--- config.mk ---
export PLATFORM = ihp-sg13g2
export DESIGN_NAME = multi_pulse_toggle
export DESIGN_NICKNAME = d
export VERILOG_FILES = /design/src/rtl/pulse_reg_pkg.sv /design/src/rtl/pulse_deb_edge.sv /design/src/rtl/multi_pulse_toggle.sv
export SDC_FILE = /design/constraint.sdc
export NUM_CORES = 1
export LEC_CHECK = 0
export ABC_AREA = 1
export BUFFER_PORTS_ARGS = -buffer_cell sg13g2_buf_2
export CAP_MARGIN = 20
export CORE_AREA = 18 18 81 84
export CTS_CLUSTER_SIZE = 8
export DETAILED_ROUTE_END_ITERATION = 12
export DIE_AREA = 0 0 99 102
export PLACE_DENSITY = 0.56
export SYNTH_ARGS = -nofsm -noshare
export SYNTH_HDL_FRONTEND = slang
export SYNTH_SLANG_ARGS = --single-unit
export TNS_END_PERCENT = 30
--- constraint.sdc ---
create_clock -name clk -period 2.3 [get_ports clk]
set_clock_uncertainty 0.05 [all_clocks]
set_input_delay 0.23 -clock clk [delete_from_list [all_inputs] [get_ports clk]]
set_output_delay 0.23 -clock clk [all_outputs]
set_load 0.01 [all_outputs]
--- src/rtl/pulse_reg_pkg.sv ---
// pulse_reg_pkg -- shared constants for the multi-channel pulse toggle block.
//   MODE_SHARED / MODE_PER_CH : encodings for the MODE parameter of multi_pulse_toggle
//   SYNC_DEPTH                : flop count of the optional input synchroniser
//   deb_cnt_w()               : width of a debounce stability counter for a given window
package pulse_reg_pkg;

  localparam int MODE_SHARED = 0;
  localparam int MODE_PER_CH = 1;
  localparam int SYNC_DEPTH  = 2;

  // The counter only needs to reach window-1, but is never narrower than one bit.
  function automatic int deb_cnt_w(input int window);
    if (window <= 1) begin
      return 1;
    end else begin
      return $clog2(window);
    end
  endfunction

endpackage

--- src/rtl/pulse_deb_edge.sv ---
// pulse_deb_edge -- one channel of conditioning: optional synchroniser, input
// sample register, debouncer and rising-edge detector.
// Build option: PULSE_SYNC_EN inserts a SYNC_DEPTH-flop synchroniser ahead of
// the sample register.
// Ports:
//   clk    : clock, rising edge
//   rst    : synchronous active-high reset
//   in_i   : raw input level
//   rise_o : combinational 0->1 indication of the debounced level (the parent
//            registers it, so it is high for exactly one cycle per rise)
module pulse_deb_edge
  import pulse_reg_pkg::*;
#(
  parameter int DEB_CYCLES = 0
) (
  input  logic clk,
  input  logic rst,
  input  logic in_i,
  output logic rise_o
);

  logic w_raw;
  logic r_samp;
  logic w_level;
  logic r_level_d;

`ifdef PULSE_SYNC_EN
  logic [SYNC_DEPTH-1:0] r_sync;

  // Two-flop synchroniser for asynchronous button/pulse inputs.
  always_ff @(posedge clk) begin
    if (rst) begin
      r_sync <= '0;
    end else begin
      r_sync <= {r_sync[SYNC_DEPTH-2:0], in_i};
    end
  end

  assign w_raw = r_sync[SYNC_DEPTH-1];
`else
  assign w_raw = in_i;
`endif

  // Sample register: the single point where the (synchronised) input is captured.
  always_ff @(posedge clk) begin
    if (rst) begin
      r_samp <= 1'b0;
    end else begin
      r_samp <= w_raw;
    end
  end

  generate
    if (DEB_CYCLES == 0) begin : g_bypass
      assign w_level = r_samp;
    end else begin : g_deb
      localparam int CW = deb_cnt_w(DEB_CYCLES);
      localparam logic [CW-1:0] LAST = CW'(DEB_CYCLES - 1);

      logic [CW-1:0] r_cnt;
      logic          r_deb;

      // The level is one bit, so the candidate is always the complement of the
      // debounced level; the counter measures how long the sample has held it.
      // Any cycle where the sample matches the level again restarts the count.
      always_ff @(posedge clk) begin
        if (rst) begin
          r_cnt <= '0;
          r_deb <= 1'b0;
        end else if (r_samp != r_deb) begin
          if (r_cnt == LAST) begin
            r_deb <= r_samp;
            r_cnt <= '0;
          end else begin
            r_cnt <= r_cnt + CW'(1);
          end
        end else begin
          r_cnt <= '0;
        end
      end

      assign w_level = r_deb;
    end
  endgenerate

  // Previous debounced level, for rising-edge detection.
  always_ff @(posedge clk) begin
    if (rst) begin
      r_level_d <= 1'b0;
    end else begin
      r_level_d <= w_level;
    end
  end

  assign rise_o = w_level & ~r_level_d;

endmodule

--- src/rtl/multi_pulse_toggle.sv ---
// multi_pulse_toggle -- N_CH debounced pulse inputs driving toggle state bits.
// Build option: PULSE_SYNC_EN adds a 2-flop synchroniser per channel (+2 cycles).
// Parameters: N_CH channels, MODE (MODE_SHARED: one common toggle, MODE_PER_CH:
// one toggle per channel), DEB_CYCLES debounce window (0 = bypass), CNT_W event
// counter width, INIT_STATE reset value of every state bit.
// Ports:
//   clk, rst    : clock (rising edge) and synchronous active-high reset
//   in_i        : raw inputs, one per channel
//   edge_o      : registered one-cycle rising-edge pulses
//   state_o     : registered toggle state
//   any_edge_o  : registered OR of edge_o
//   evt_cnt_o   : wrapping count of cycles with any_edge_o high
module multi_pulse_toggle
  import pulse_reg_pkg::*;
#(
  parameter int   N_CH       = 2,
  parameter int   MODE       = 0,
  parameter int   DEB_CYCLES = 0,
  parameter int   CNT_W      = 8,
  parameter logic INIT_STATE = 1'b0
) (
  input  logic             clk,
  input  logic             rst,
  input  logic [N_CH-1:0]  in_i,
  output logic [N_CH-1:0]  edge_o,
  output logic [N_CH-1:0]  state_o,
  output logic             any_edge_o,
  output logic [CNT_W-1:0] evt_cnt_o
);

  logic [N_CH-1:0]  w_rise;
  logic             w_any;
  logic [N_CH-1:0]  w_toggle;
  logic [N_CH-1:0]  r_edge;
  logic [N_CH-1:0]  r_state;
  logic             r_any;
  logic [CNT_W-1:0] r_cnt;

  generate
    for (genvar gi = 0; gi < N_CH; gi++) begin : g_ch
      pulse_deb_edge #(
        .DEB_CYCLES (DEB_CYCLES)
      ) u_ch (
        .clk    (clk),
        .rst    (rst),
        .in_i   (in_i[gi]),
        .rise_o (w_rise[gi])
      );
    end
  endgenerate

  // Toggle mask: shared mode collapses simultaneous edges into one inversion.
  always_comb begin
    w_any    = |w_rise;
    w_toggle = '0;
    case (MODE)
      MODE_PER_CH: w_toggle = w_rise;
      MODE_SHARED: w_toggle = {N_CH{w_any}};
      default:     w_toggle = {N_CH{w_any}};
    endcase
  end

  // All outputs update together on the same edge; reset overrides everything.
  always_ff @(posedge clk) begin
    if (rst) begin
      r_edge  <= '0;
      r_any   <= 1'b0;
      r_state <= {N_CH{INIT_STATE}};
      r_cnt   <= '0;
    end else begin
      r_edge  <= w_rise;
      r_any   <= w_any;
      r_state <= r_state ^ w_toggle;
      if (w_any) begin
        r_cnt <= r_cnt + CNT_W'(1);
      end else begin
        r_cnt <= r_cnt;
      end
    end
  end

  assign edge_o     = r_edge;
  assign state_o    = r_state;
  assign any_edge_o = r_any;
  assign evt_cnt_o  = r_cnt;

endmodule
--- ihp-sg13g2_excerpts/config.mk ---
# Some lines of ihp-sg13g2/config.mk
# The design's config.mk overrides what is set with ?=.
export DONT_USE_CELLS += \
sg13g2_lgcp_1 \
sg13g2_sighold \
sg13g2_slgcp_1 \
sg13g2_dfrbp_2
export IO_PLACER_V ?= Metal2
export IO_PLACER_H ?= Metal3
export CORE_MARGIN ?= 17.5
export PLACE_DENSITY ?= 0.65
export MIN_ROUTING_LAYER    ?= Metal2
export MAX_ROUTING_LAYER    ?= Metal5
--- ihp-sg13g2_excerpts/tech.lef ---
# Some lines of ihp-sg13g2/lef/sg13g2_tech.lef
LAYER Metal1
  TYPE ROUTING ;
  DIRECTION HORIZONTAL ;
  PITCH 0.42 ;
  WIDTH 0.16 ;
END Metal1
LAYER Metal2
  TYPE ROUTING ;
  DIRECTION VERTICAL ;
  PITCH 0.48 ;
  WIDTH 0.20 ;
END Metal2
LAYER Metal3
  TYPE ROUTING ;
  DIRECTION HORIZONTAL ;
  PITCH 0.42 ;
  WIDTH 0.20 ;
END Metal3
LAYER Metal4
  TYPE ROUTING ;
  DIRECTION VERTICAL ;
  PITCH 0.48 ;
  WIDTH 0.20 ;
END Metal4
LAYER Metal5
  TYPE ROUTING ;
  DIRECTION HORIZONTAL ;
  PITCH 0.42 ;
  WIDTH 0.20 ;
END Metal5
# Some lines of ihp-sg13g2/lef/sg13g2_stdcell.lef
SITE CoreSite
  CLASS CORE ;
  SIZE 0.48 BY 3.78 ;
END CoreSite
--- ihp-sg13g2_excerpts/setRC.tcl ---
# Some lines of ihp-sg13g2/setRC.tcl
# Resistance in kohm and capacitance in pF, per um of wire. Final timing uses extracted values instead.
set_layer_rc -layer Metal2 -resistance 2.53519E-03 -capacitance 1.69121E-04
set_layer_rc -layer Metal3 -resistance 1.54329E-03 -capacitance 1.82832E-04
set_layer_rc -layer Metal4 -resistance 6.31424E-04 -capacitance 1.66454E-04
set_layer_rc -layer Metal5 -resistance 6.84051E-04 -capacitance 8.57431E-05
set_wire_rc -signal -resistance 2.07259E-03 -capacitance 1.73072E-04
set_wire_rc -clock -resistance 2.48603E-03 -capacitance 1.44812E-04
--- ihp-sg13g2_excerpts/cells.lib ---
/* Parts of the Liberty data used for synthesis and timing (excerpt, values as in the source). It
   holds, for a selection of cell families, the type with the most total area after synthesis of run
   1. Some cells of the worst setup path after layout of run 1 are included. Delay tables are given
   for some arcs of that path. Everything else is left out. */
/* ihp-sg13g2/lib/sg13g2_stdcell_typ_1p20V_25C.lib */
library (sg13g2_stdcell_typ_1p20V_25C) {
  delay_model : table_lookup;
  capacitive_load_unit (1,pf);
  leakage_power_unit : "1pW";
  time_unit : "1ns";
  voltage_unit : "1V";
  input_threshold_pct_fall : 50;
  input_threshold_pct_rise : 50;
  nom_temperature : 25;
  nom_voltage : 1.2;
  output_threshold_pct_fall : 50;
  output_threshold_pct_rise : 50;
  slew_lower_threshold_pct_fall : 20;
  slew_lower_threshold_pct_rise : 20;
  slew_upper_threshold_pct_fall : 80;
  slew_upper_threshold_pct_rise : 80;
  operating_conditions (sg13g2_stdcell_typ_1p20V_25C) {
    process : 1;
    temperature : 25;
    voltage : 1.2;
  }
  lu_table_template (TIMING_DELAY_7x7ds1) {
    variable_1 : input_net_transition;
    variable_2 : total_output_net_capacitance;
  }
  cell (sg13g2_dfrbpq_1) {
    area : 48.9888;
    cell_leakage_power : 510.516;
    pin (Q) {
      direction : "output";
      function : "IQ";
    }
    pin (CLK) {
      direction : "input";
      capacitance : 0.00276968;
      rise_capacitance : 0.00296935;
      fall_capacitance : 0.00253673;
    }
    pin (D) {
      direction : "input";
      capacitance : 0.00141962;
      rise_capacitance : 0.00140953;
      fall_capacitance : 0.00142972;
    }
    pin (RESET_B) {
      direction : "input";
      capacitance : 0.00508666;
      rise_capacitance : 0.00509659;
      fall_capacitance : 0.00507838;
    }
    ff (IQ,IQN) {
      clear : "RESET_B'";
      clocked_on : "CLK";
      next_state : "D";
    }
  }
  cell (sg13g2_nand2_1) {
    area : 7.2576;
    pin (Y) {
      direction : "output";
      function : "!(A*B)";
      timing () {
        related_pin : "B";
        timing_sense : negative_unate;
        timing_type : combinational;
        cell_fall (TIMING_DELAY_7x7ds1) {
          index_1 ("0.0186, 0.0966, 0.174, 0.3294, 0.6408, 1.263, 2.5074");
          index_2 ("0.001, 0.0234, 0.039, 0.0648, 0.108, 0.18, 0.3");
          values ( \
            "0.0350609, 0.128175, 0.191859, 0.297118, 0.473446, 0.766725, 1.25585", \
            "0.0596944, 0.16506, 0.229528, 0.335047, 0.5114, 0.805367, 1.2942", \
            "0.0739712, 0.196359, 0.264002, 0.370969, 0.547623, 0.84148, 1.33094", \
            "0.0923331, 0.247586, 0.323694, 0.43819, 0.618674, 0.913244, 1.40263", \
            "0.116725, 0.327295, 0.421046, 0.55329, 0.750662, 1.05624, 1.54838", \
            "0.151386, 0.445147, 0.56843, 0.735453, 0.970356, 1.31214, 1.83084", \
            "0.202186, 0.606791, 0.781096, 1.00635, 1.30755, 1.72415, 2.31785" \
          );
        }
      }
    }
    pin (A) {
      direction : "input";
      capacitance : 0.00288593;
      rise_capacitance : 0.00292764;
      fall_capacitance : 0.00284422;
    }
    pin (B) {
      direction : "input";
      capacitance : 0.00297812;
      rise_capacitance : 0.00309603;
      fall_capacitance : 0.0028602;
    }
  }
  cell (sg13g2_nand2_2) {
    area : 10.8864;
    cell_leakage_power : 160.595;
    pin (Y) {
      direction : "output";
      function : "!(A*B)";
    }
    pin (A) {
      direction : "input";
      capacitance : 0.00559162;
      rise_capacitance : 0.00568422;
      fall_capacitance : 0.00549903;
    }
    pin (B) {
      direction : "input";
      capacitance : 0.00571313;
      rise_capacitance : 0.00595231;
      fall_capacitance : 0.00547395;
    }
  }
  cell (sg13g2_nor2_1) {
    area : 7.2576;
    cell_leakage_power : 82.9235;
    pin (Y) {
      direction : "output";
      function : "!(A+B)";
    }
    pin (A) {
      direction : "input";
      capacitance : 0.00304068;
      rise_capacitance : 0.00301218;
      fall_capacitance : 0.00306918;
    }
    pin (B) {
      direction : "input";
      capacitance : 0.00291906;
      rise_capacitance : 0.00299277;
      fall_capacitance : 0.00284534;
    }
  }
  cell (sg13g2_nor2b_1) {
    area : 9.072;
    pin (Y) {
      direction : "output";
      function : "!(A+!B_N)";
      timing () {
        related_pin : "A";
        timing_sense : negative_unate;
        timing_type : combinational;
        cell_rise (TIMING_DELAY_7x7ds1) {
          index_1 ("0.0186, 0.0966, 0.174, 0.3294, 0.6408, 1.263, 2.5074");
          index_2 ("0.001, 0.0234, 0.039, 0.0648, 0.108, 0.18, 0.3");
          values ( \
            "0.035322, 0.168088, 0.258256, 0.406608, 0.655046, 1.06863, 1.75833", \
            "0.0582541, 0.20336, 0.293643, 0.442558, 0.691437, 1.1055, 1.79641", \
            "0.0706163, 0.236802, 0.328509, 0.477004, 0.725775, 1.13966, 1.83025", \
            "0.0874777, 0.29499, 0.396034, 0.549591, 0.798989, 1.21307, 1.90281", \
            "0.110197, 0.382883, 0.507566, 0.682776, 0.945476, 1.363, 2.05223", \
            "0.139934, 0.503086, 0.664438, 0.88547, 1.19399, 1.64713, 2.34657", \
            "0.178388, 0.659803, 0.878622, 1.17002, 1.56731, 2.11396, 2.89765" \
          );
        }
      }
    }
    pin (A) {
      direction : "input";
      capacitance : 0.00292348;
      rise_capacitance : 0.00299738;
      fall_capacitance : 0.00284958;
    }
    pin (B_N) {
      direction : "input";
      capacitance : 0.00226593;
      rise_capacitance : 0.00229613;
      fall_capacitance : 0.00223574;
    }
  }
}
* After elaboration in Yosys (flattened, before gate mapping) *
Index checks and enable logic that the tools add are counted.

storage, ports and cells
  bits in registers = 17
  bits of input ports = 4
  output and inout bits = 13
  logic and storage cells = 15

operators by class
  add/sub/neg operators = 1
  bitwise logic cells = 5
  reduce and logical (&&, ||, !) cells = 1

operators with widths
  kind                                          number
  adder 8 x 1 -> 8 bit (second input constant)  1
  bitwise AND 1 bit                             2
  NOT 1 bit                                     2
  OR reduction 2 bit                            1
  bitwise XOR 2 bit                             1

* Depth between registers and ports, before layout *
Gate-level depths: netlist of run 1.

  word-level depth = 4
  depth in mapped cells = 8

* Modules after synthesis *
From an unflattened synthesis of run 1, not the netlist that was laid out.

unflattened totals
  cell total of the unflattened synthesis = 71
  area total of the unflattened synthesis = 1,310.0 um^2

by module, submodules not included
  module              instances  cells each  area an instance (um^2)
  multi_pulse_toggle  1          55          997.9
  pulse_deb_edge      2          8           156.0

* Worst setup path after synthesis of run 1 *
No wires, ideal clock.

  path kind = register to register
  start = register r_cnt[1], in the netlist evt_cnt_o[1]
  end = register r_cnt[7], in the netlist evt_cnt_o[7]
  library setup time = 119 ps
  arrival time = 733 ps
  data required time = 2,131 ps
  setup slack = 1,398 ps
  stages on the path, launching flop included = 8
  buffers on the path = 0
  clock period less this slack = 902 ps
  path through = dfrbpq_1 > nand2_1 > nor2b_1 > nand3_1 > nor2b_2 > nand2_2 > nand2b_2 > nor2b_2

between the ends
  longest elaborated chain between the ends = 1

RTL lines
  element                 line                      source
  from (decl)             multi_pulse_toggle.sv:37  logic [CNT_W-1:0] r_cnt;
  from (signal assigned)  multi_pulse_toggle.sv:75  r_cnt <= r_cnt + CNT_W'(1);
  from (signal assigned)  multi_pulse_toggle.sv:77  r_cnt <= r_cnt;
  adder 8 x 1 -> 8 bit    multi_pulse_toggle.sv:75

Every way passes these cells.
A chain may end at the register's enable or synchronous reset.

* Final worst setup path of run 1 *
Ends and elaborated chain as after synthesis.

* Use of the excerpt's cells after synthesis of run 1 *
cells by type
  library cell                   number  area (um^2)
  dfrbpq_1                       17      832.8
  nor2_1                         9       65.3
  nor2b_1                        7       63.5
  nand2_2                        4       43.5
  nand2_1                        4       29.0
  types not in the excerpt (12)  27      239.5
  all cells                      68      1,273.7

* Worst setup path after layout of run 1, arc by arc *
Loads are pin plus wire capacitance. Wire resistance can move a delay away from a plain table lookup.

launch
  path kind = register to register
  clock arrival at the launching flip-flop = 0.1864 ns

arcs
  library cell  arc       edges         input wire delay (ns)  slew at the input (ns)  fanout  output load (pF)  cell delay (ns)  output arrival (ns)
  dfrbpq_1      CLK -> Q  rise -> rise  0.0000                 0.0500                  4       0.0150            0.2122           0.3986
  nand2_1       B -> Y    rise -> fall  0.0002                 0.0691                  1       0.0034            0.0621           0.4608
  nor2b_1       A -> Y    fall -> rise  0.0000                 0.0402                  2       0.0087            0.0883           0.5492
  nand3_1       B -> Y    rise -> fall  0.0001                 0.0897                  2       0.0092            0.1294           0.6786
  nor2b_2       A -> Y    fall -> rise  0.0000                 0.1040                  4       0.0182            0.1098           0.7884
  nand2_2       A -> Y    rise -> fall  0.0001                 0.1006                  2       0.0122            0.0792           0.8677
  nand2b_2      B -> Y    fall -> rise  0.0002                 0.0594                  1       0.0034            0.0340           0.9020
  nor2b_2       B_N -> Y  rise -> rise  0.0000                 0.0267                  1       0.0022            0.0859           0.9879

end of the path
  arrival time = 0.9879 ns
  data required time = 2.3259 ns
  setup slack = 1.3380 ns

==> results_dict.tcl, run 1 <==
set metrics [dict create \
    die_w_um 99 \
    slew_headroom_pct 94.0 \
    wl_mm 1.77 \
    min_path_type "input pin to flip-flop" \
    synth-seq-area-share_pct 65.4 \
    worst_slew_pin_slew_ns 0.151 \
    cp_max_fo 4 \
    clkTransAtPathRegs_ns 0.05 \
    io_pins 17 \
    row_count 17 \
    clockBufferDepth 2 \
    cap_violations 0 \
    synth_xor_xnor_area_share_pct 0 \
    ff2ff_path_depth 7 \
    cts_sinks 17 \
    initial_utilization_pct 31.8 \
    p_leak_nw 153 \
    antenna_found_initial 0 \
    grt_pass1_wl_mm 2.98 \
    viasPerCell 4.40 \
    setup_violations 0 \
    synth.avg_cell_area_um2 18.7 \
    via_count 475 \
    cts_root_buffer "buf_2" \
    cts_tree "built" \
    wl_metal4_um 0 \
    synth.top_cells.by_area "dfrbpq_1 (65%), nor2_1 (5.1%), nor2b_1 (5.0%)" \
    dp_cells 100 \
    yosys.area_share.simple_pct 25.6 \
    synth.mux.area_fraction_pct 0 \
    clk_latency_ns 0.19 \
    cts_resized 0 \
    grtUsagemetal4_pct 0 \
    final_cells 108 \
    wl_metal3_um 745 \
    use_metal3_pct 4.31 \
    crit_type "flip-flop to flip-flop" \
    synth_most_common_cell "dfrbpq_1" \
    rsz0062_at_grt "false" \
    dp_hpwl_mm 1.39 \
    start_kind "flip-flop" \
    hold_viol_final 0 \
    status "finished, final reports clean" \
    report.final.slew_viol_count 0 \
    nets 111 \
    ant_nets 0 \
    fin_util_pct 39.8 \
    final_cell_area_mm2 0.00160 \
    hold_depth 2 \
    p_per_area_mw_per_mm2 348 \
    cts_max_level 2 \
    wire_per_inst_um 16.4 \
    fin_hold_ws_ns 0.134 \
    synthCells 68 \
    worstPathRequired_ns 2.33 \
    first_pass_iters 2 \
    setup-tns-final_ns 0 \
    num_antenna_cells 0 \
    grt_use_metal2_pct 7.66 \
    pre_cts_slack_ns 1.36 \
    syn_area_mm2 0.00127 \
    synth_comb_area_leader "simple AND/OR/NAND/NOR gates" \
    route.detailed.drc 0 \
    synth_top_cell_area_share_pct 65.4 \
    grt_max_degree 9 \
    final.setup.worst_slack_ns 1.34 \
    drv_fanout 0 \
    synth_common_cells "dfrbpq_1 (17), nor2_1 (9), nor2b_1 (7), inv_1 (5), nor3_1 (5)" \
    synth_compound_area_share_pct 4.27 \
    fp.dieArea_mm2 0.0101 \
    ys_types 17 \
    cts_setup_buffers 0 \
    yosys.area.top_type "dfrbpq_1" \
    place_area_mm2 0.00153 \
    fmax_mhz 1040 \
    die_y_um 102 \
    port_buffers 16 \
    grt_pass1_vias 523 \
    grt_overflow_total 0 \
    period_share_pct 41.8 \
    drtIter0Drc 21 \
    yosys_register_bits 17 \
    grt-busiest-layer "Metal2" \
    total_power_mw 0.556 \
    ys_warn_count 1 \
    drt-metal2-wl_mm 1.02 \
    grt_use_total_pct 2.91 \
    peakVddDrop_mv 3.21 \
    critPathArrivalTime_ns 0.99 \
    gp_congestion 0.474 \
    cts_made_buffers 5 \
    area_growth_pct 25.4 \
    core_mm2 0.00401 \
    cp-end-kind "flip-flop" \
    drive_gt1_share_pct 28.7 \
    ctsHoldBuffers 0 \
    taps 0 \
    synthFlopType "dfrbpq_1" \
    min_period_ns 0.962 \
]
==> layout by cell type, fill, tap and decap left out <==
master,Yosys,layout
nand3_1,2,2
o21ai_1,4,4
and2_1,1,1
buf_1,1,1
nand2_2,4,4
inv_1,5,8
nand2b_2,1,1
dfrbpq_1,17,17
nor2b_1,7,7
tiehi,1,17
nand2_1,4,4
inv_4,1,1
nor2b_2,3,3
buf_2,0,21
inv_2,1,1
nor2_1,9,9
a21oi_1,2,2
nor3_1,5,5
==> worst max-delay path, cell delays in order (launching register included) <==
cell	delay, ns
dfrbpq_1	0.21
nand2_1	0.06
nor2b_1	0.09
nand3_1	0.13
nor2b_2	0.11
nand2_2	0.08
nand2b_2	0.03
nor2b_2	0.09
==> layer usage <==
layer,part of all wire [%],vias up
Metal5,0,-
Metal4,0,0
Metal3,42,0
Metal2,58,189
Metal1,-,286
==> cell type report <==
cell class                 count  area, µm²
clock buffer                   5       45.4
sequential                    17        833
multi-input combinational     42        381
inverter                       7       45.4
clock inverter                 3       16.3
fill                         272       2410
timing repair buffer          17        152
tie                           17        123
==> report_power, final <==
group	total (mW)	switching [mW]	internal, mW
clock	0.113	0.0657	0.0470
combinational	0.0277	0.0157	0.0120
sequential	0.416	0.00435	0.411
total	0.556	0.0858	0.470
==> path summary, 6_finish.rpt <==
path / to / start / slack, ns
setup / recovery: evt_cnt_o[7] / evt_cnt_o[1] / 1.34
hold / removal: g_ch[0].u_ch.r_samp / in_i[0] / 0.13
setup reg to reg: evt_cnt_o[7] / evt_cnt_o[1] / 1.34
hold reg to reg: g_ch[0].u_ch.r_level_d / g_ch[0].u_ch.r_samp / 0.24
==> flip-flops by register name, summed over array words and instances, names as in the netlist <==
name                 cells
g_ch.u_ch.r_level_d      2
state_o                  2
evt_cnt_o                8
g_ch.u_ch.r_samp         2
edge_o                   2
any_edge_o               1
==> cell families (layout without fill, tap and decap cells) <==
family                 count (synthesis)  count (layout)
DFF                                   17              17
other                                  1              17
buffers and inverters                  8              32
AOI/OAI and AO/OA                      6               6
and+or+nand+nor                       36              36
No activity file was read; power rests on OpenSTA's default activity.
==> run 2, diff against run 1 <==
- PLACE_DENSITY: 0.56 -> 0.58
- clock period: 2.3 -> 0.8 ns (I/O delays scaled with it)
==> results_dict.tcl, run 2 (same netlist as run 1, synthesis figures left out) <==
set metrics [dict create \
    status "finished with violations" \
    violations "negative setup slack" \
    die_w_um 99 \
    cts_root_buffer "buf_2" \
    place_area_mm2 0.00166 \
    dp_hpwl_mm 1.64 \
    row_count 17 \
    fp.dieArea_mm2 0.0101 \
    port_buffers 16 \
    first_pass_iters 4 \
    taps 0 \
    rsz0062_at_grt "true" \
    cts_made_buffers 5 \
    drt-metal2-wl_mm 1.11 \
    min_period_ns 0.889 \
    route.detailed.drc 0 \
    wl_metal4_um 25 \
    period_share_pct 111 \
    cts_max_level 2 \
    p_per_area_mw_per_mm2 884 \
    cap_violations 0 \
    peakVddDrop_mv 4.67 \
    grt_use_total_pct 3.22 \
    final_common_cell "buf_2" \
    via_count 573 \
    critPathArrivalTime_ns 0.91 \
    cp_max_fo 4 \
    final_cell_area_mm2 0.00186 \
    hold_viol_final 0 \
    clkTransAtPathRegs_ns 0.05 \
    wl_metal3_um 956 \
    top_layer "Metal4" \
    ant_nets 0 \
    gp_congestion 0.474 \
    min_path_type "input pin to flip-flop" \
    grt_pass1_vias 610 \
    grt_max_degree 9 \
    final.setup.worst_slack_ns -0.0885 \
    drv_fanout 0 \
    io_pins 17 \
    num_antenna_cells 0 \
    start_kind "flip-flop" \
    die_y_um 102 \
    crit_type "flip-flop to flip-flop" \
    cp-end-kind "flip-flop" \
    fin_util_pct 46.3 \
    wire_per_inst_um 15.7 \
    core_mm2 0.00401 \
    slew_headroom_pct 93.5 \
    drive_gt1_share_pct 31.6 \
    initial_utilization_pct 31.8 \
    fmax_mhz 1130 \
    drtIter0Drc 21 \
    area_growth_pct 45.7 \
    layout_common_cells "buf_2 (22), buf_1 (20), tiehi (17), dfrbpq_1 (13), nor2_1 (9)" \
    antenna_found_initial 0 \
    clockBufferDepth 2 \
    viasPerCell 4.31 \
    worstPathRequired_ns 0.82 \
    setup_violations 6 \
    worst_slew_pin_slew_ns 0.163 \
    report.final.slew_viol_count 0 \
    nets 136 \
    clk_latency_ns 0.18 \
    cts_tree "built" \
    largest_reg_flops 8 \
    cts_sinks 17 \
    grt_pass1_wl_mm 3.33 \
    grt_overflow_total 0 \
    wl_mm 2.09 \
    p_leak_nw 140 \
]
==> run 2: changes by cell type in the layout (fill, tap and decap cells not counted), moves of 4 or more <==
| cell | change |
|---|---|
| buf_1 | +19 |
| dlygate4sd3_1 | +5 |
| dfrbpq_1 | -4 |
| dfrbpq_2 | +4 |
==> run 2: critical path, stage by stage (launching register included) <==
cell and delay (ns):
dfrbpq_2 0.20, inv_4 0.02, nand2_2 0.04, nand2_2 0.05, nand3_1 0.11, nor2b_2 0.11, nand2_2 0.07, nand2b_2 0.03
nor2b_2 0.09
==> run 2: final timing paths <==
check | from | to | slack [ns] | depth (start not counted)
max | g_ch[1].u_ch.r_level_d | evt_cnt_o[7] | -0.09 | 8
min | rst | evt_cnt_o[1] | 0.13 | 4
max reg2reg | g_ch[1].u_ch.r_level_d | evt_cnt_o[7] | -0.09 | 8
min reg2reg | g_ch[0].u_ch.r_samp | g_ch[0].u_ch.r_level_d | 0.24 | 1
==> run 2: power breakdown <==
group | internal [mW] | switching [mW] | total (mW)
sequential | 1.19 | 0.0114 | 1.20
combinational | 0.0613 | 0.0586 | 0.120
clock | 0.135 | 0.189 | 0.324
total | 1.38 | 0.259 | 1.64
==> run 2: stage by stage <==
step | hold slack, ns | setup slack, ns | TNS [ns] | instances | total power, mW
3_5_place_dp | 0.187 | -0.104 | -0.353 | 116 | 1.31
5_1_grt | 0.136 | -0.170 | -1.14 | 133 | 1.70
4_1_cts | 0.000414 | -0.0857 | -0.395 | 130 | 1.65
3_3_place_gp | 0.183 | -0.0984 | -0.238 | 116 | 1.31
6_report | 0.127 | -0.0885 | -0.372 | 133 | 1.64
2_1_floorplan | 0.0887 | -0.0549 | -0.0690 | 84 | 1.26
==> run 2: area by class of cell <==
cell class                      instances  area [µm²]
Tie cell                               17         123
Sequential cell                        17         840
Inverter                                7        47.2
Clock buffer                            5        45.4
Fill cell                             264        2150
Clock inverter                          3        16.3
Timing Repair Buffer                   42         381
Multi-Input combinational cell         42         403
==> run 2: repair_timing <==
action	in CTS	in global routing
pin swaps	1	1
hold buffers	2	3
gates cloned	0	0
endpoints found under the hold margin	2	2
gates resized for setup	5	1
endpoints found under the setup margin	8	10
setup buffers	4	0
==> run 2: routing by layer <==
metal   global-route usage [%]  vias to the layer above
Metal2                    7.95                      231
Metal4                       0                        0
Metal1                       -                      337
Metal5                       0                        -
Metal3                    5.20                        5
==> run 3, diff against run 2 <==
- ABC_AREA: 1 -> not set
- PLACE_DENSITY: 0.58 -> 0.59
==> results_dict.tcl, run 3 <==
set metrics [dict create \
    worstPathRequired_ns 0.82 \
    p_clk_share_pct 19.6 \
    ant_nets 0 \
    crit_type "flip-flop to flip-flop" \
    route.detailed.drc 0 \
    p_leak_nw 144 \
    ys_warn_count 1 \
    period_share_pct 117 \
    path_delay_family "simple AND/OR/NAND/NOR gates" \
    final_cells 120 \
    layout_common_cells "buf_2 (23), tiehi (17), dfrbpq_1 (11), buf_1 (11), nor2b_1 (7)" \
    yosys.area.top_type "dfrbpq_1" \
    synthFlopType "dfrbpq_1" \
    cts_setup_buffers 0 \
    min_period_ns 0.938 \
    p_per_area_mw_per_mm2 933 \
    p_sw_mw 0.264 \
    row_count 17 \
    total_power_mw 1.66 \
    fillers 258 \
    largest_reg_flops 8 \
    wl_metal3_um 713 \
    final_cell_area_mm2 0.00178 \
    swShare_pct 15.9 \
    yosys_register_bits 17 \
    cp_max_fo 4 \
    clockBufferDepth 2 \
    taps 0 \
    clk_latency_ns 0.19 \
    cp_common_cell "nand4_1" \
    port_buffers 16 \
    place_area_mm2 0.00167 \
    wl_mm 1.99 \
    grt_pass1_vias 594 \
    cts_max_level 2 \
    worstPathCellList "nand4_1 > a21oi_2 > nand4_1 > mux2_1" \
    synth_common_cells "dfrbpq_1 (17), nor2b_1 (9), nor2_1 (7), o21ai_1 (5), a21oi_1 (4)" \
    power.internal_mw 1.39 \
    via_count 541 \
    first_pass_iters 4 \
    drt-metal2-wl_mm 1.27 \
    wire_per_inst_um 16.6 \
    drive_gt1_share_pct 28.3 \
    cts_sinks 17 \
    cts_root_buffer "buf_2" \
    cts_made_buffers 5 \
    gp_congestion 0.462 \
    rsz0062_at_grt "true" \
    violations "negative setup slack" \
    synthCells 66 \
    dp_cells 110 \
    initial_utilization_pct 32.7 \
    nets 123 \
    status "finished with violations" \
    synth.avg_cell_area_um2 19.8 \
    syn_area_mm2 0.00131 \
    fin_hold_ws_ns 0.0144 \
    reg2reg_slack_ns -0.14 \
    worst_slew_pin_slew_ns 0.161 \
    io_pins 17 \
    fmax_mhz 1070 \
    crit_buf_inv 0 \
    die_w_um 99 \
    synth_top_cell_area_share_pct 63.6 \
    drtIter0Drc 19 \
    synth.top_cells.by_area "dfrbpq_1 (64%), nor2b_1 (6.2%), nor2_1 (3.9%)" \
    synth_most_common_cell "dfrbpq_1" \
    slew_headroom_pct 93.6 \
    core_mm2 0.00401 \
    hold_viol_final 0 \
    die_y_um 102 \
    grt_max_degree 9 \
    fp.dieArea_mm2 0.0101 \
    drv_fanout 0 \
    peakVddDrop_mv 5.92 \
    grt_overflow_total 0 \
    min_path_type "input pin to flip-flop" \
    final_common_cell "buf_2" \
    setup_violations 7 \
    crit_slowest_cell "dfrbpq_2" \
    grt_use_total_pct 3.22 \
    cp_slowest_stage_delay_ns 0.20 \
    final.setup.worst_slack_ns -0.138 \
    antenna_found_initial 0 \
    synth-seq-area-share_pct 63.6 \
    start_kind "flip-flop" \
    cp-end-kind "flip-flop" \
    power_frac_seq_pct 72.9 \
    pwr-share-comb_pct 7.5 \
    wl_metal4_um 6 \
    grt_pass1_wl_mm 3.34 \
    ys_types 20 \
    num_antenna_cells 0 \
    dp_hpwl_mm 1.55 \
    clkTransAtPathRegs_ns 0.06 \
    report.final.slew_viol_count 0 \
    cap_violations 0 \
    cts_tree "built" \
    area_growth_pct 35.7 \
    critPathArrivalTime_ns 0.96 \
    viasPerCell 4.51 \
]
run 3: cell count changes after synthesis, sizes merged, moves of 2 or more:
| cell | change |
|---|---|
| or3 | +2 |
| xor2 | +3 |
| nor3 | -5 |
| nor2 | -2 |
| nand3 | -2 |
| xnor2 | +2 |
| a21oi | +3 |
| nand4 | +3 |
| inv | -4 |
| nand2 | -6 |
run 3: kinds of logic (layout without fill, tap and decap cells):
kind of cell | Yosys count | count (layout) | share of synthesized area (%)
buffers and inverters | 4 | 42 | 1.80
and+or+nand+nor | 27 | 27 | 18.8
other | 1 | 17 | 0.554
xor gates and xnor gates | 5 | 5 | 5.54
AOI/OAI and AO/OA | 11 | 11 | 8.31
DFF | 17 | 17 | 63.6
muxes | 1 | 1 | 1.39
run 3: area by class of cell:
cell class / instances / area [µm²] / share of cell area (%)
multi-input combinational: 44 / 457 / 25.7
inverter: 3 / 16.3 / 0.918
tie: 17 / 123 / 6.94
clock buffer: 5 / 45.4 / 2.55
clock inverter: 3 / 16.3 / 0.918
sequential: 17 / 844 / 47.4
timing repair buffer: 31 / 276 / 15.5
run 3: final timing paths:
check	end	from	cells past startpoint
setup / recovery	evt_cnt_o[7]	evt_cnt_o[0]	4
hold / removal	evt_cnt_o[5]	rst	2
setup reg to reg	evt_cnt_o[7]	evt_cnt_o[0]	4
hold reg to reg	edge_o[1]	g_ch[1].u_ch.r_level_d	1
run 3: power groups by stage:
stage	logic (mW)	clock network [mW]	registers, mW
floorplan	0.0549	0	1.23
global placement	0.114	0	1.22
detailed placement	0.116	0	1.23
CTS	0.123	0.342	1.21
global route	0.141	0.378	1.21
finish	0.125	0.325	1.21
run 3: through the flow:
| stage | TNS (ns) | util, % | setup slack (ns) |
|---|---|---|---|
| after floorplan | -0.191 | - | -0.0950 |
| after global placement | -0.540 | 41.6 | -0.0930 |
| after detailed placement | -0.685 | 41.6 | -0.109 |
| after CTS | -0.686 | 44.0 | -0.137 |
| after global routing | -1.12 | 44.3 | -0.214 |
| final | -0.630 | 44.3 | -0.138 |
run 3: worst register-to-register path, stage delays in order, from the launching register on:
cell and delay, ns:
dfrbpq_2 0.20, nand4_1 0.16, a21oi_2 0.13, nand4_1 0.13, mux2_1 0.16
run 3: routing by layer:
layer | track usage [%] | up-vias | part of all wire, %
Metal3 | 4.53 | 2 | 36
Metal2 | 8.79 | 218 | 64
Metal4 | 0 | 0 | 0.30
Metal1 | - | 321 | -
Metal5 | 0 | - | 0
run 3: what timing repair did:
action                                  CTS  global route
hold buffers                              2             0
pin swaps                                 3             2
endpoints found under the setup margin   10            10
cloned                                    0             0
gates resized for setup                   1             5
hold endpoints to repair                  2             0
